--- src/rtl/mem_arbiter_if.sv ---
// mem_arbiter_if: requester handshake and memory-pin bundle shared by mem_arbiter and its masters
interface mem_arbiter_if #(
  parameter int NUM_REQ = 4,
  parameter int ADDR_WIDTH = 5,
  parameter int DATA_WIDTH = 8
);
  logic [NUM_REQ-1:0] req;
  logic [NUM_REQ-1:0] req_we;
  logic [NUM_REQ*ADDR_WIDTH-1:0] req_addr;
  logic [NUM_REQ*DATA_WIDTH-1:0] req_wdata;
  logic [NUM_REQ-1:0] ack;
  logic [DATA_WIDTH-1:0] rdata;
  logic busy;
  logic mem_read;
  logic mem_write;
  logic [ADDR_WIDTH-1:0] mem_addr;
  logic [DATA_WIDTH-1:0] mem_data_in;
  logic [DATA_WIDTH-1:0] mem_data_out;
  modport slave (
    input req, req_we, req_addr, req_wdata, mem_data_out,
    output ack, rdata, busy, mem_read, mem_write, mem_addr, mem_data_in
  );
  modport master (
    output req, req_we, req_addr, req_wdata, mem_data_out,
    input ack, rdata, busy, mem_read, mem_write, mem_addr, mem_data_in
  );
endinterface

--- src/rtl/mem_arbiter.sv ---
// mem_arbiter: round-robin arbiter sharing one synchronous memory between NUM_REQ requesters
module mem_arbiter #(
  parameter int NUM_REQ = 4,
  parameter int ADDR_WIDTH = 5,
  parameter int DATA_WIDTH = 8
) (
  input logic clk,
  input logic rst,
  mem_arbiter_if.slave bus
);
  localparam int IW = $clog2(NUM_REQ);
  typedef enum logic [1:0] {IDLE, ACCESS, CAPTURE} state_t;
  state_t state_q;
  logic [IW-1:0] rr_q, gnt_q, sel_d;
  logic we_q, busy_q, mem_read_q, mem_write_q;
  logic [NUM_REQ-1:0] ack_q, elig_d;
  logic [DATA_WIDTH-1:0] rdata_q, mem_data_in_q;
  logic [ADDR_WIDTH-1:0] mem_addr_q;
  always_comb begin
    elig_d = bus.req & ~ack_q;
    sel_d = '0;
    for (int k = NUM_REQ - 1; k >= 0; k--)
      if (elig_d[(int'(rr_q) + k) % NUM_REQ]) sel_d = IW'((int'(rr_q) + k) % NUM_REQ);
  end
  always_ff @(posedge clk) begin
    if (rst) begin
      state_q <= IDLE;
      rr_q <= '0;
      gnt_q <= '0;
      we_q <= 1'b0;
      busy_q <= 1'b0;
      ack_q <= '0;
      rdata_q <= '0;
      mem_read_q <= 1'b0;
      mem_write_q <= 1'b0;
      mem_addr_q <= '0;
      mem_data_in_q <= '0;
    end else begin
      ack_q <= '0;
      mem_read_q <= 1'b0;
      mem_write_q <= 1'b0;
      case (state_q)
        IDLE: if (|elig_d) begin
          state_q <= ACCESS;
          busy_q <= 1'b1;
          gnt_q <= sel_d;
          we_q <= bus.req_we[sel_d];
          mem_write_q <= bus.req_we[sel_d];
          mem_read_q <= !bus.req_we[sel_d];
          mem_addr_q <= bus.req_addr[sel_d*ADDR_WIDTH +: ADDR_WIDTH];
          mem_data_in_q <= bus.req_we[sel_d] ? bus.req_wdata[sel_d*DATA_WIDTH +: DATA_WIDTH] : '0;
        end
        ACCESS: state_q <= CAPTURE;
        CAPTURE: begin
          state_q <= IDLE;
          busy_q <= 1'b0;
          ack_q <= NUM_REQ'(1) << gnt_q;
          rr_q <= (gnt_q == IW'(NUM_REQ - 1)) ? '0 : gnt_q + 1'b1;
          if (!we_q) rdata_q <= bus.mem_data_out;
        end
        default: state_q <= IDLE;
      endcase
    end
  end
  assign bus.ack = ack_q;
  assign bus.rdata = rdata_q;
  assign bus.busy = busy_q;
  assign bus.mem_read = mem_read_q;
  assign bus.mem_write = mem_write_q;
  assign bus.mem_addr = mem_addr_q;
  assign bus.mem_data_in = mem_data_in_q;
endmodule

--- src/flat_wrapper.sv ---
// flat-port wrapper written by rule: the top's interface ports become plain ports
module mem_arbiter_flat 
#(
  parameter int NUM_REQ = 4,
  parameter int ADDR_WIDTH = 5,
  parameter int DATA_WIDTH = 8
)
  (clk, rst, bus_req, bus_req_we, bus_req_addr, bus_req_wdata, bus_mem_data_out, bus_ack, bus_rdata, bus_busy, bus_mem_read, bus_mem_write, bus_mem_addr, bus_mem_data_in);
  mem_arbiter_if #(.NUM_REQ(NUM_REQ), .ADDR_WIDTH(ADDR_WIDTH), .DATA_WIDTH(DATA_WIDTH)) bus_i ();
  input logic clk;
  input logic rst;
  input wire logic [$bits(bus_i.req)-1:0] bus_req;
  input wire logic [$bits(bus_i.req_we)-1:0] bus_req_we;
  input wire logic [$bits(bus_i.req_addr)-1:0] bus_req_addr;
  input wire logic [$bits(bus_i.req_wdata)-1:0] bus_req_wdata;
  input wire logic [$bits(bus_i.mem_data_out)-1:0] bus_mem_data_out;
  output wire logic [$bits(bus_i.ack)-1:0] bus_ack;
  output wire logic [$bits(bus_i.rdata)-1:0] bus_rdata;
  output wire logic [$bits(bus_i.busy)-1:0] bus_busy;
  output wire logic [$bits(bus_i.mem_read)-1:0] bus_mem_read;
  output wire logic [$bits(bus_i.mem_write)-1:0] bus_mem_write;
  output wire logic [$bits(bus_i.mem_addr)-1:0] bus_mem_addr;
  output wire logic [$bits(bus_i.mem_data_in)-1:0] bus_mem_data_in;
  assign bus_i.req = bus_req;
  assign bus_i.req_we = bus_req_we;
  assign bus_i.req_addr = bus_req_addr;
  assign bus_i.req_wdata = bus_req_wdata;
  assign bus_i.mem_data_out = bus_mem_data_out;
  assign bus_ack = bus_i.ack;
  assign bus_rdata = bus_i.rdata;
  assign bus_busy = bus_i.busy;
  assign bus_mem_read = bus_i.mem_read;
  assign bus_mem_write = bus_i.mem_write;
  assign bus_mem_addr = bus_i.mem_addr;
  assign bus_mem_data_in = bus_i.mem_data_in;
  mem_arbiter #(.NUM_REQ(NUM_REQ), .ADDR_WIDTH(ADDR_WIDTH), .DATA_WIDTH(DATA_WIDTH)) u_core (.clk(clk), .rst(rst), .bus(bus_i));
endmodule
--- config.mk ---
export PLATFORM = asap7
export DESIGN_NAME = mem_arbiter_flat
export DESIGN_NICKNAME = d
export VERILOG_FILES = /design/src/rtl/mem_arbiter_if.sv /design/src/rtl/mem_arbiter.sv /design/src/flat_wrapper.sv
export SDC_FILE = /design/constraint.sdc
export NUM_CORES = 1
export LEC_CHECK = 0
export BUFFER_PORTS_ARGS = -buffer_cell BUFx2_ASAP7_75t_R
export CAP_MARGIN = 20
export CORE_MARGIN = 1.2
export CORE_UTILIZATION = 35
export CORNER = BC
export CTS_CLUSTER_DIAMETER = 10
export DETAILED_ROUTE_END_ITERATION = 10
export HOLD_SLACK_MARGIN = 8.0
export MAX_ROUTING_LAYER = M5
export PLACE_DENSITY = 0.68
export SKIP_LAST_GASP = 1
export SLEW_MARGIN = 15
export SYNTH_ARGS = -nofsm -noshare
export SYNTH_HDL_FRONTEND = slang
export SYNTH_SLANG_ARGS = --single-unit
--- constraint.sdc ---
# times in ps, capacitances in fF
create_clock -name clk -period 280 [get_ports clk]
set_clock_uncertainty 15 [all_clocks]
set_input_delay 28 -clock clk [delete_from_list [all_inputs] [get_ports clk]]
set_output_delay 28 -clock clk [all_outputs]
set_load 2 [all_outputs]
* Yosys cells after proc, flatten, opt, wreduce, memory -nomap -nowiden
Cells that the tools add are included.
** Storage, ports and cells
- Register bits :: 35
- Latch bits :: 0
- RAM bits :: 0
- Memory bits (read-only) :: 0
- Bits of input ports :: 70
- Memories :: 0
** Operators by class
- Add/subtract/negate cells :: 4
- $mul :: 1
- Divide/modulo/power cells :: 0
- Magnitude comparators :: 5
- Eq/ne operators :: 4
- Shift-type cells :: 3
- Muxes and demuxes :: 23
- Bitwise operators :: 9
- Reduce and logical (&&, ||, !) cells :: 12
** Operators with widths (count)
- $shiftx A32 B6 Y8 :: 1
- $shiftx A20 B6 Y5 :: 1
- $lt A3 B4 Y1 const B :: 3
- $mux W2 :: 6
- $bmux W1 S2 :: 5
- $mux W1 :: 9
- $mux W8 :: 1
- $reduce_or A2 Y1 :: 4
- $lt A2 B3 Y1 const B :: 2
- $reduce_and A2 Y1 :: 3
- $mul A2 B3 Y5 const B :: 1
- $add A2 B1 Y2 const B :: 2
- $add A2 B2 Y2 const B :: 2
- $and A4 B4 Y4 :: 1
- $eq A2 B2 Y1 const B :: 2
- $not A1 Y1 :: 4
- $not A4 Y4 :: 1
- $pmux W2 S2 :: 1
- $reduce_or A4 Y1 :: 1
- $shl A1 B2 Y4 const A :: 1
- $and A1 B1 Y1 const A :: 3
- $reduce_or A3 Y1 :: 1
- $eq A2 B1 Y1 const B :: 1
- $logic_not A2 Y1 :: 1
- 4 further kinds :: 4

* Longest topological paths before layout
Gate-level depths: netlist (run 1).
- Word-level depth :: 13
- Gate-level depth with buffers :: 7

* Least setup slack after synthesis (run 1)
Ideal clock, no wire load.
- Path kind :: reg2reg
- Start point :: register u_core.ack_q[2] (netlist: u_core.bus.ack[2])
- End point :: register u_core.mem_data_in_q[2] (netlist: u_core.bus.mem_data_in[2])
- Library setup time :: 15.4 ps
- Data arrival time :: 192.1 ps
- Data required time :: 249.6 ps
- Slack :: 57.5 ps
- Stages on the path, launching flop included :: 8
- Buffers on the path :: 1
- Clock period less this slack :: 222.5 ps
- Cells stage by stage :: DFFHQNx1 AND2x2 OA211x2 OAI21x1 AO211x2 OA211x2 BUFx6f AO32x1
** Between the ends
- Cells in the longest elaborated chain, start to end :: 12
- Elaborated cells on any way between the ends :: 23
- Classes of those cells :: 1 x shift; 18 x mux; 2 x bitwise; 2 x reduce/logical
** RTL lines
- start, declared :: RTL line mem_arbiter.sv:16 : logic [NUM_REQ-1:0] ack_q, elig_d;
- start signal, assigned :: RTL line mem_arbiter.sv:57 : ack_q <= NUM_REQ'(1) << gnt_q;
- $not A4 Y4 (*) :: RTL line mem_arbiter.sv:20 : elig_d = bus.req & ~ack_q;
- $and A4 B4 Y4 (*) :: RTL line mem_arbiter.sv:20
- branches (longest 10 deep; another with $shiftx A32 B6 Y8)
- end signal, assigned :: RTL line mem_arbiter.sv:51 : mem_data_in_q <= bus.req_we[sel_d] ? bus.req_wdata[sel_d*DATA_WIDTH +: DATA_WIDTH] : '0;
- end, declared :: RTL line mem_arbiter.sv:17 : logic [DATA_WIDTH-1:0] rdata_q, mem_data_in_q;
Every way passes the cells marked *. The select of a mux whose other input is x is not followed.
A chain may end at the register's enable or synchronous reset.

* Final worst setup path (run 1)
- Start point :: register u_core.rr_q[0]
- End point :: register u_core.mem_addr_q[1] (netlist: u_core.bus.mem_addr[1])
** Between the ends
- Cells in the longest elaborated chain, start to end :: 10
- Elaborated cells on any way between the ends :: 20
- Classes of those cells :: 3 x add/sub; 1 x mul; 1 x shift; 15 x mux
** RTL lines
- start, declared :: RTL line mem_arbiter.sv:14 : logic [IW-1:0] rr_q, gnt_q, sel_d;
- start signal, assigned :: RTL line mem_arbiter.sv:58 : rr_q <= (gnt_q == IW'(NUM_REQ - 1)) ? '0 : gnt_q + 1'b1;
- $add A2 B2 Y2 :: RTL line mem_arbiter.sv:23 : if (elig_d[(int'(rr_q) + k) % NUM_REQ]) sel_d = IW'((int'(rr_q) + k) % NUM_REQ);
- $bmux W1 S2 :: RTL line mem_arbiter.sv:23
- $mux W1 (implied by the code) (2 in series) :: RTL line mem_arbiter.sv:23
- $mux W2 (3 in series) :: RTL line mem_arbiter.sv:23
- $mux W2 (*) :: RTL line mem_arbiter.sv:23
- $mul A2 B3 Y5 (*) :: RTL line mem_arbiter.sv:50 : mem_addr_q <= bus.req_addr[sel_d*ADDR_WIDTH +: ADDR_WIDTH];
- $shiftx A20 B6 Y5 (*) :: RTL line mem_arbiter.sv:50
- end signal, assigned :: RTL line mem_arbiter.sv:50
- end, declared :: RTL line mem_arbiter.sv:18 : logic [ADDR_WIDTH-1:0] mem_addr_q;
Every way passes the cells marked *; elsewhere a longest branch is shown, timed or not. The select of a mux whose other input is x is not followed.

==> results of run 1 <==
final cells by class:
type | count | area share [%]
Clock inverter | 1 | 0.189
Timing Repair Buffer | 118 | 22.4
Tap cell | 64 | 4.85
Sequential cell | 35 | 26.5
Multi-Input combinational cell | 154 | 39.9
Inverter | 38 | 4.32
Clock buffer | 7 | 1.86
synth_stat cells:
| cell | count | area share [%] |
|---|---|---|
| AO21x1 | 2 | 0.62 |
| DFFHQNx1 | 35 | 36 |
| BUFx2 | 10 | 2.6 |
| AND3x1 | 1 | 0.31 |
| INVx1 | 38 | 5.9 |
| OAI21x1 | 3 | 1.2 |
| OA211x2 | 16 | 6.6 |
| NAND3x2 | 1 | 1.0 |
| NOR2x2 | 1 | 0.52 |
| XOR2x2 | 1 | 0.57 |
| AND2x2 | 57 | 18 |
| NAND2x1 | 16 | 5.0 |
| AO22x2 | 1 | 0.52 |
| NOR2x1 | 1 | 0.31 |
| AOI221x1 | 2 | 1.5 |
| OR3x1 | 28 | 8.7 |
| OR3x2 | 1 | 0.36 |
| BUFx6f | 1 | 0.52 |
| OR4x1 | 3 | 1.1 |
| AO211x2 | 1 | 0.83 |
| OA21x2 | 3 | 1.1 |
| AND4x1 | 1 | 0.36 |
| AO32x1 | 15 | 6.2 |
metal layers:
metal / track usage [%] / up-vias / wire [um]
M7: - / - / 0
M6: - / 0 / 0
M5: 4.31 / 0 / 82
M4: 2.19 / 78 / 66
M3: 11.8 / 154 / 290
M2: 14.0 / 1213 / 260
M1: - / 1025 / -
path summary, 6_finish.rpt:
check                             from                   endpoint  slack [ps]
min reg2reg  u_core.bus.mem_data_in[0]  u_core.bus.mem_data_in[0]          29
max reg2reg             u_core.rr_q[0]     u_core.bus.mem_addr[1]          45
max                     u_core.rr_q[0]     u_core.bus.mem_addr[1]          45
min                      bus_req_we[1]        u_core.bus.mem_read          10
sequential cells by signal, indices dropped and copies added (netlist names):
| register | count |
|---|---|
| u_core.rr_q | 2 |
| u_core.bus.rdata | 8 |
| u_core.bus.mem_write | 1 |
| u_core.we_q | 1 |
| u_core.bus.ack | 4 |
| u_core.bus.mem_data_in | 8 |
| u_core.state_q | 2 |
| u_core.bus.mem_read | 1 |
| u_core.bus.mem_addr | 5 |
| u_core.gnt_q | 2 |
| u_core.bus.busy | 1 |
logic make-up after synthesis:
family / count (synthesis) / share of synthesized area [%]
simple gates: 110 / 35.4
buf+inv: 49 / 9.03
compound gates: 43 / 18.6
flops: 35 / 36.3
xor+xnor: 1 / 0.571
where the power goes:
| group | switching, mW | total (mW) | leakage (nW) | internal [mW] |
|---|---|---|---|---|
| Sequential | 0.0121 | 0.229 | 5.70 | 0.216 |
| Combinational | 0.0778 | 0.175 | 18.8 | 0.0976 |
| Clock | 0.0661 | 0.125 | 0.582 | 0.0586 |
critical path, delay by kind of cell, from the launching register on:
family	cells	cell delay, ps
and+or+nand+nor	3	56
DFF	1	52
AOI/OAI and AO/OA	3	74
buffers and inverters	1	31
==> impl_metrics.csv, run 1 <==
group,metric,value,unit
finish,regArea,10.2,um2
synthesis,ys_seq_elements,35,
synthesis,ys_warn_count,1,
sta,hold_slack,10.1,ps
worst_setup_path,cp-end-kind,"register",
route,ant_nets,0,
worst_setup_path,crit_type,"register to register",
sta,worst_slack,45.4,ps
clock_tree,cts_inserted_buffers,5,
clock_tree,cts_resized,0,
sta,drv_slew,0,
placement,gp_congestion,0.581,
floorplan,io_pins,98,
finish,antenna_cells,0,
finish,fin_area,38.5,um2
sta,max_slew_margin,69.9,%
placement,dp_hpwl,549,um
placement,pre_cts_ws,44.3,ps
worst_setup_path,cpMostUsedCell,"AO32x1",
synthesis,netlist_instances,238,
clock_tree,clkSinkCount,35,
sta,setup_tns,0,ps
sta,finalCritPeriodShare,83.8,%
worst_setup_path,path_cells,"AO32x1 -> NAND2x1 -> OAI21x1 -> BUFx3 -> AND2x2 -> OR3x1 -> AO32x1",
sta,max_slew.worst_pin.slew,96.5,ps
route,vias_per_cell,5.92,
route,drt_iter0_markers,57,
worst_setup_path,path_max_fanout,21,
sta,rsz0062_at_grt,"no",
pwr,ir_worst_vdd,2750,uV
finish,fillers,432,
worst_setup_path,critPathMaxStageDelay,52,ps
clock_tree,htreeDepth,2,
placement,dpl.cell_count,390,
finish,finalNonFillerCells,417,
route,vias,2470,
route,drc_errors,0,
worst_setup_path,cp.arrival,258,ps
route,dr.pass1.iters,4,
pwr,power.total,529,uW
synthesis,yosysUniqueCellTypes,23,
floorplan,core,77.0,um2
sta,finalSetupViolCount,0,
sta,fmaxAchievable,4.26,GHz
pwr,p_per_area,13700,nW/um2
clock_tree,cts_hold_buf,19,
placement,port_buffers,97,
worst_hold_path,min_path_cells,4,
pwr,leakage,25.1,nW
finish,final_cell_mix,"BUFx2, AND2x2, INVx1",
worst_hold_path,worstHoldPathType,"input port to register",
synthesis,synth_seq_area_share,36.3,%
worst_setup_path,cpMaxStageDelayCell,"DFFHQNx1",
finish,nets,422,
floorplan,num_rows,32,
clock_tree,cts_tree,"done",
status,status,"completed",
route,routed_wl,700,um
worst_setup_path,cp.required,304,ps
clock_tree,cts_setup_buffers,0,
floorplan,die_w,11.4,um
sta,post-route-min-period,235,ps
synthesis,syn_nets,308,
floorplan,dieArea,129,um2
floorplan,start_util,36.5,%
flow_run,maxCapViolCount,0,
global_route,grt_pass1_wl,1.07,mm
finish,fin_util,50.0,%
route,post_drt_wl_per_cell,1.68,um
clock_tree,cts_root_buf,"BUFx2",
clock_tree,clk_path_buf_depth,2,
global_route,grt-ovfl-total,0,
finish,layout-drive-gt1-share,58.9,%
floorplan,die_h,11.4,um
clock_tree,clk_pin_slew,26,ps
global_route,grt_pass1_vias,2440,
finish,mostFrequentLayoutCell,"BUFx2",
finish,area_delta_synth_final,37.1,%
synthesis,avgSynthCellArea,0.118,um2
sta,finalHoldViolCount,0,
clock_tree,insertion_delay,39,ps
worst_setup_path,cp-start-kind,"register",
placement,dpl_cell_area,36.3,um2
finish,multi_input_area,15.4,um2
worst_setup_path,rr_worst_depth,7,
global_route,track_usage,8.54,%
synthesis,netlist_area,28.1,um2
global_route,grt_max_degree,28,
Note: power is estimated with default switching activity, not from simulation.
==> run 2, diff against run 1 <==
Clock period 280 ps to 235 ps, I/O delays scaled along.
==> run 2 against run 1 <==
Net effect: fmax up 6.1%; cell count up 1.4%; setup slack worse by 32 ps; combinational power up 25%; highest routed layer unchanged.
==> impl_metrics.csv, run 2 (same netlist as run 1, synthesis figures left out) <==
group,metric,value,unit
route,drc_errors,0,
route,vias,2499,
clock_tree,cts_setup_buffers,0,
sta,drv_slew,0,
sta,post-route-min-period,221,ps
finish,layout-drive-gt1-share,59.6,%
sta,finalCritPeriodShare,94.1,%
worst_setup_path,cp.required,258,ps
worst_setup_path,cp.arrival,244,ps
placement,dp_hpwl,563,um
worst_setup_path,path_max_fanout,21,
route,dr_wl_m3,311,um
finish,fillers,457,
worst_setup_path,cp-start-kind,"register",
clock_tree,cts_inserted_buffers,5,
finish,antenna_cells,0,
global_route,grt-ovfl-total,0,
floorplan,num_rows,32,
route,routed.top_layer,"M5",
clock_tree,clkSinkCount,35,
floorplan,die_h,11.4,um
floorplan,core,77.0,um2
pwr,leakage,25.5,nW
sta,max_slew.worst_pin.slew,96.8,ps
global_route,grt_pass1_vias,2636,
placement,port_buffers,97,
flow_run,maxCapViolCount,0,
finish,mostFrequentLayoutCell,"BUFx2",
route,routed_wl,717,um
route,vias_per_cell,5.91,
sta,finalSetupViolCount,0,
sta,max_slew_margin,69.8,%
status,status,"completed",
clock_tree,cts_root_buf,"BUFx2",
clock_tree,cts_resized,0,
global_route,grt_max_degree,22,
finish,final_cell_mix,"BUFx2, AND2x2, INVx1",
floorplan,start_util,36.5,%
floorplan,dieArea,129,um2
worst_hold_path,worstHoldPathType,"input port to register",
route,route.m4.wl,70,um
worst_setup_path,crit_type,"register to register",
pwr,ir_worst_vdd,2870,uV
global_route,grt_pass1_wl,1.15,mm
clock_tree,clk_pin_slew,22,ps
route,dr.pass1.iters,3,
route,wirelength_m2,266,um
sta,finalHoldViolCount,0,
pwr,p_per_area,15300,nW/um2
finish,nets,430,
route,drt_iter0_markers,65,
clock_tree,cts_tree,"done",
finish,multi_input_area,15.4,um2
sta,setup_tns,0,ps
worst_setup_path,cp-end-kind,"register",
clock_tree,cts_hold_buf,20,
clock_tree,htreeDepth,2,
clock_tree,insertion_delay,38,ps
clock_tree,clk_path_buf_depth,2,
sta,hold_slack,9.69,ps
finish,regArea,10.2,um2
sta,rsz0062_at_grt,"no",
global_route,track_usage,9.03,%
route,ant_nets,0,
placement,gp_congestion,0.589,
floorplan,die_w,11.4,um
finish,area_delta_synth_final,38.5,%
floorplan,io_pins,98,
sta,fmaxAchievable,4.52,GHz
route,post_drt_wl_per_cell,1.70,um
run 2: changes by cell type in the layout (fill, tap and decap cells not counted), sizes merged:
cell,delta
INV,-1
BUF,+7
run 2: critical path, stage by stage (launching register included):
cell,delay (ps)
DFFHQNx1,48
AO32x1,30
NAND2x1,15
OAI21x1,18
BUFx3,28
AND2x2,21
OR3x1,20
AO32x1,23
run 2: final cells by class:
type,count,share of cell area [%]
Clock buffer,6,1.12
Inverter,38,4.27
Multi-Input combinational cell,154,39.5
Sequential cell,35,26.2
Tap cell,64,4.80
Timing Repair Buffer,126,24.1
run 2: stage by stage:
stage          area [um2]  setup WS (ps)  power (mW)  std cells  utilization (%)
5_1_grt              38.9           6.67       0.616        423             50.5
2_1_floorplan        28.1           12.5       0.429        238                -
4_1_cts              38.9           17.3       0.598        423             50.5
3_3_place_gp         37.0           16.8       0.491        397             48.1
3_5_place_dp         37.0           13.3       0.492        397             48.1
6_report             38.9           13.9       0.595        423             50.5
run 2: worst paths after layout:
path / start / to / slack [ps] / cells after the start
min reg2reg: u_core.bus.mem_data_in[1] / u_core.bus.mem_data_in[1] / 29 / 2
max: u_core.bus.ack[1] / u_core.bus.mem_addr[3] / 14 / 7
max reg2reg: u_core.bus.ack[1] / u_core.bus.mem_addr[3] / 14 / 7
min: rst / u_core.bus.busy / 10 / 4
run 2: routing by layer:
metal | vias to the layer above | GRT usage, %
M6 | 0 | -
M3 | 165 | 12.9
M4 | 73 | 2.32
M2 | 1222 | 14.9
M5 | 0 | 3.98
M7 | - | -
M1 | 1039 | -
run 2: where the power goes:
| part | switching (mW) | internal, mW |
|---|---|---|
| sequential | 0.0140 | 0.258 |
| combinational | 0.0953 | 0.123 |
| clock | 0.0707 | 0.0343 |
==> run 3, diff against run 2 <==
Settings changed: CORE_MARGIN 1.2 to not set, PLACE_DENSITY 0.68 to not set.
==> run 3 against run 2 <==
Net effect: clock power rose by 43%; fmax fell by 1.3%; largest power group unchanged; critical path type unchanged; global-route usage rose by 0.33 points; critical path depth fell by 1; setup slack got worse by 2.9 ps; cell count fell by 0.24%; sequential share of layout area fell by 0.059 points; routed wire length fell by 1.3%; highest routed layer unchanged; critical endpoint is now u_core.bus.mem_data_in[6]; design area rose by 0.22%; hold slack got worse by 0.14 ps.
==> impl_metrics.csv, run 3 (same netlist as run 1, synthesis figures left out) <==
group,metric,value,unit
sta,finalSetupViolCount,0,
worst_setup_path,cpMaxStageDelayCell,"DFFHQNx1",
flow_run,maxCapViolCount,0,
floorplan,die_w,11.0,um
worst_setup_path,crit_type,"register to register",
clock_tree,htreeDepth,2,
placement,dp_hpwl,531,um
worst_setup_path,critPathMaxStageDelay,54,ps
route,vias,2532,
worst_setup_path,cp.arrival,247,ps
finish,fin_util,50.6,%
route,drc_errors,0,
clock_tree,cts_root_buf,"BUFx2",
sta,post-route-min-period,224,ps
sta,finalCritPeriodShare,95.3,%
sta,fmaxAchievable,4.46,GHz
finish,layout-drive-gt1-share,59.5,%
worst_setup_path,rr_worst_depth,6,
pwr,p_per_area,16400,nW/um2
placement,dpl.cell_count,392,
sta,max_slew_margin,69.5,%
global_route,grt_max_degree,28,
sta,rsz0062_at_grt,"no",
worst_hold_path,worstHoldPathType,"input port to register",
global_route,grt-ovfl-total,0,
worst_setup_path,cp.depth,6,
worst_setup_path,r2r_setup_slack,11,ps
route,dr.pass1.iters,4,
floorplan,core,77.0,um2
clock_tree,clk_path_buf_depth,2,
sta,finalHoldViolCount,0,
finish,antenna_cells,0,
global_route,grt_pass1_wl,1.12,mm
finish,area_delta_synth_final,38.8,%
worst_setup_path,reg2reg_to,"u_core.bus.mem_data_in[6]",
floorplan,num_rows,32,
finish,final_cell_mix,"BUFx2, AND2x2, INVx1",
route,ant_nets,0,
worst_setup_path,cp-start-kind,"register",
route,vias_per_cell,6.00,
global_route,track_usage,9.36,%
sta,hold_slack,9.55,ps
worst_setup_path,endpoint,"u_core.bus.mem_data_in[6]",
floorplan,die_h,11.0,um
route,post_drt_wl_per_cell,1.68,um
worst_setup_path,path_max_fanout,10,
worst_setup_path,path_cells,"AO32x1 -> NAND2x1 -> OA211x2 -> AO211x2 -> OA211x2 -> AO32x1",
pwr,leakage,25.5,nW
worst_setup_path,crit_start,"u_core.rr_q[0]",
placement,gp_congestion,0.576,
worst_setup_path,cp-end-kind,"register",
finish,nets,427,
route,routed_wl,708,um
worst_setup_path,r2r_start,"u_core.rr_q[0]",
worst_setup_path,crit_buf_inv,0,
sta,drv_slew,0,
clock_tree,insertion_delay,39,ps
status,status,"completed",
finish,mostFrequentLayoutCell,"BUFx2",
clock_tree,clk_pin_slew,26,ps
worst_setup_path,cp_top_family,"compound AO/OA/AOI/OAI gates",
floorplan,start_util,36.5,%
placement,port_buffers,97,
floorplan,dieArea,120,um2
clock_tree,cts_resized,0,
global_route,grt_pass1_vias,2427,
pwr,ir_worst_vdd,3420,uV
sta,max_slew.worst_pin.slew,97.5,ps
pwr,power.total,638,uW
clock_tree,clkSinkCount,35,
clock_tree,cts_tree,"done",
sta,setup_tns,0,ps
clock_tree,cts_inserted_buffers,5,
route,drt_iter0_markers,32,
finish,finalNonFillerCells,422,
worst_setup_path,cp.required,258,ps
floorplan,io_pins,98,
run 3: changes by cell type in the layout (fill, tap and decap cells not counted), sizes merged:
cell,previous run,this run
INV,38,39
BUF,132,129
OA21,3,4
run 3: worst min path at each step:
stage                             start                  end  slack (ps)  cells past startpoint
global route        bus_mem_data_out[0]  u_core.bus.rdata[0]          10                      4
CTS                                 rst    u_core.state_q[0]           9                      4
floorplan                           rst      u_core.bus.busy           5                      1
detailed placement                  rst      u_core.bus.busy          27                      2
global placement                    rst      u_core.bus.busy          27                      2
finish                              rst    u_core.state_q[0]          10                      4
run 3: layout make-up:
type	instances	area [um2]
fill	437	38.0
multi-input combinational	155	15.5
sequential	35	10.2
timing repair buffer	122	9.01
tap	64	1.87
inverter	38	1.66
clock buffer	7	0.714
clock inverter	1	0.0729
run 3: repair_timing:
item                                    4_1_cts  5_1_grt
endpoints found under the hold margin        14        0
setup buffers                                 0        0
hold buffers                                 21        0
endpoints found under the setup margin        0        2
run 3: metrics by stage:
step	area [um2]	worst slack (ps)
floorplan	28.1	12.5
global placement	36.6	10.7
detailed placement	36.6	9.11
CTS	38.9	12.1
global route	39.0	4.40
finish	39.0	11.0
run 3: per-layer routing:
| layer | track usage, % | routed length, um | vias to the layer above |
|---|---|---|---|
| M1 | - | - | 1037 |
| M2 | 15.1 | 282 | 1280 |
| M3 | 13.6 | 308 | 150 |
| M4 | 2.79 | 55 | 65 |
| M5 | 3.86 | 61 | 0 |
| M6 | - | 0 | 0 |
| M7 | - | 0 | - |
run 3: worst reg2reg max path, stage by stage, from the launching register on:
cell	delay, ps
DFFHQNx1	54
AO32x1	27
NAND2x1	15
OA211x2	31
AO211x2	19
OA211x2	37
AO32x1	26
run 3: power by group:
| group | internal [mW] | switching [mW] | total [mW] |
|---|---|---|---|
| registers | 0.258 | 0.0142 | 0.272 |
| clock network | 0.0699 | 0.0803 | 0.150 |
| logic | 0.121 | 0.0948 | 0.216 |
| total | 0.449 | 0.189 | 0.638 |
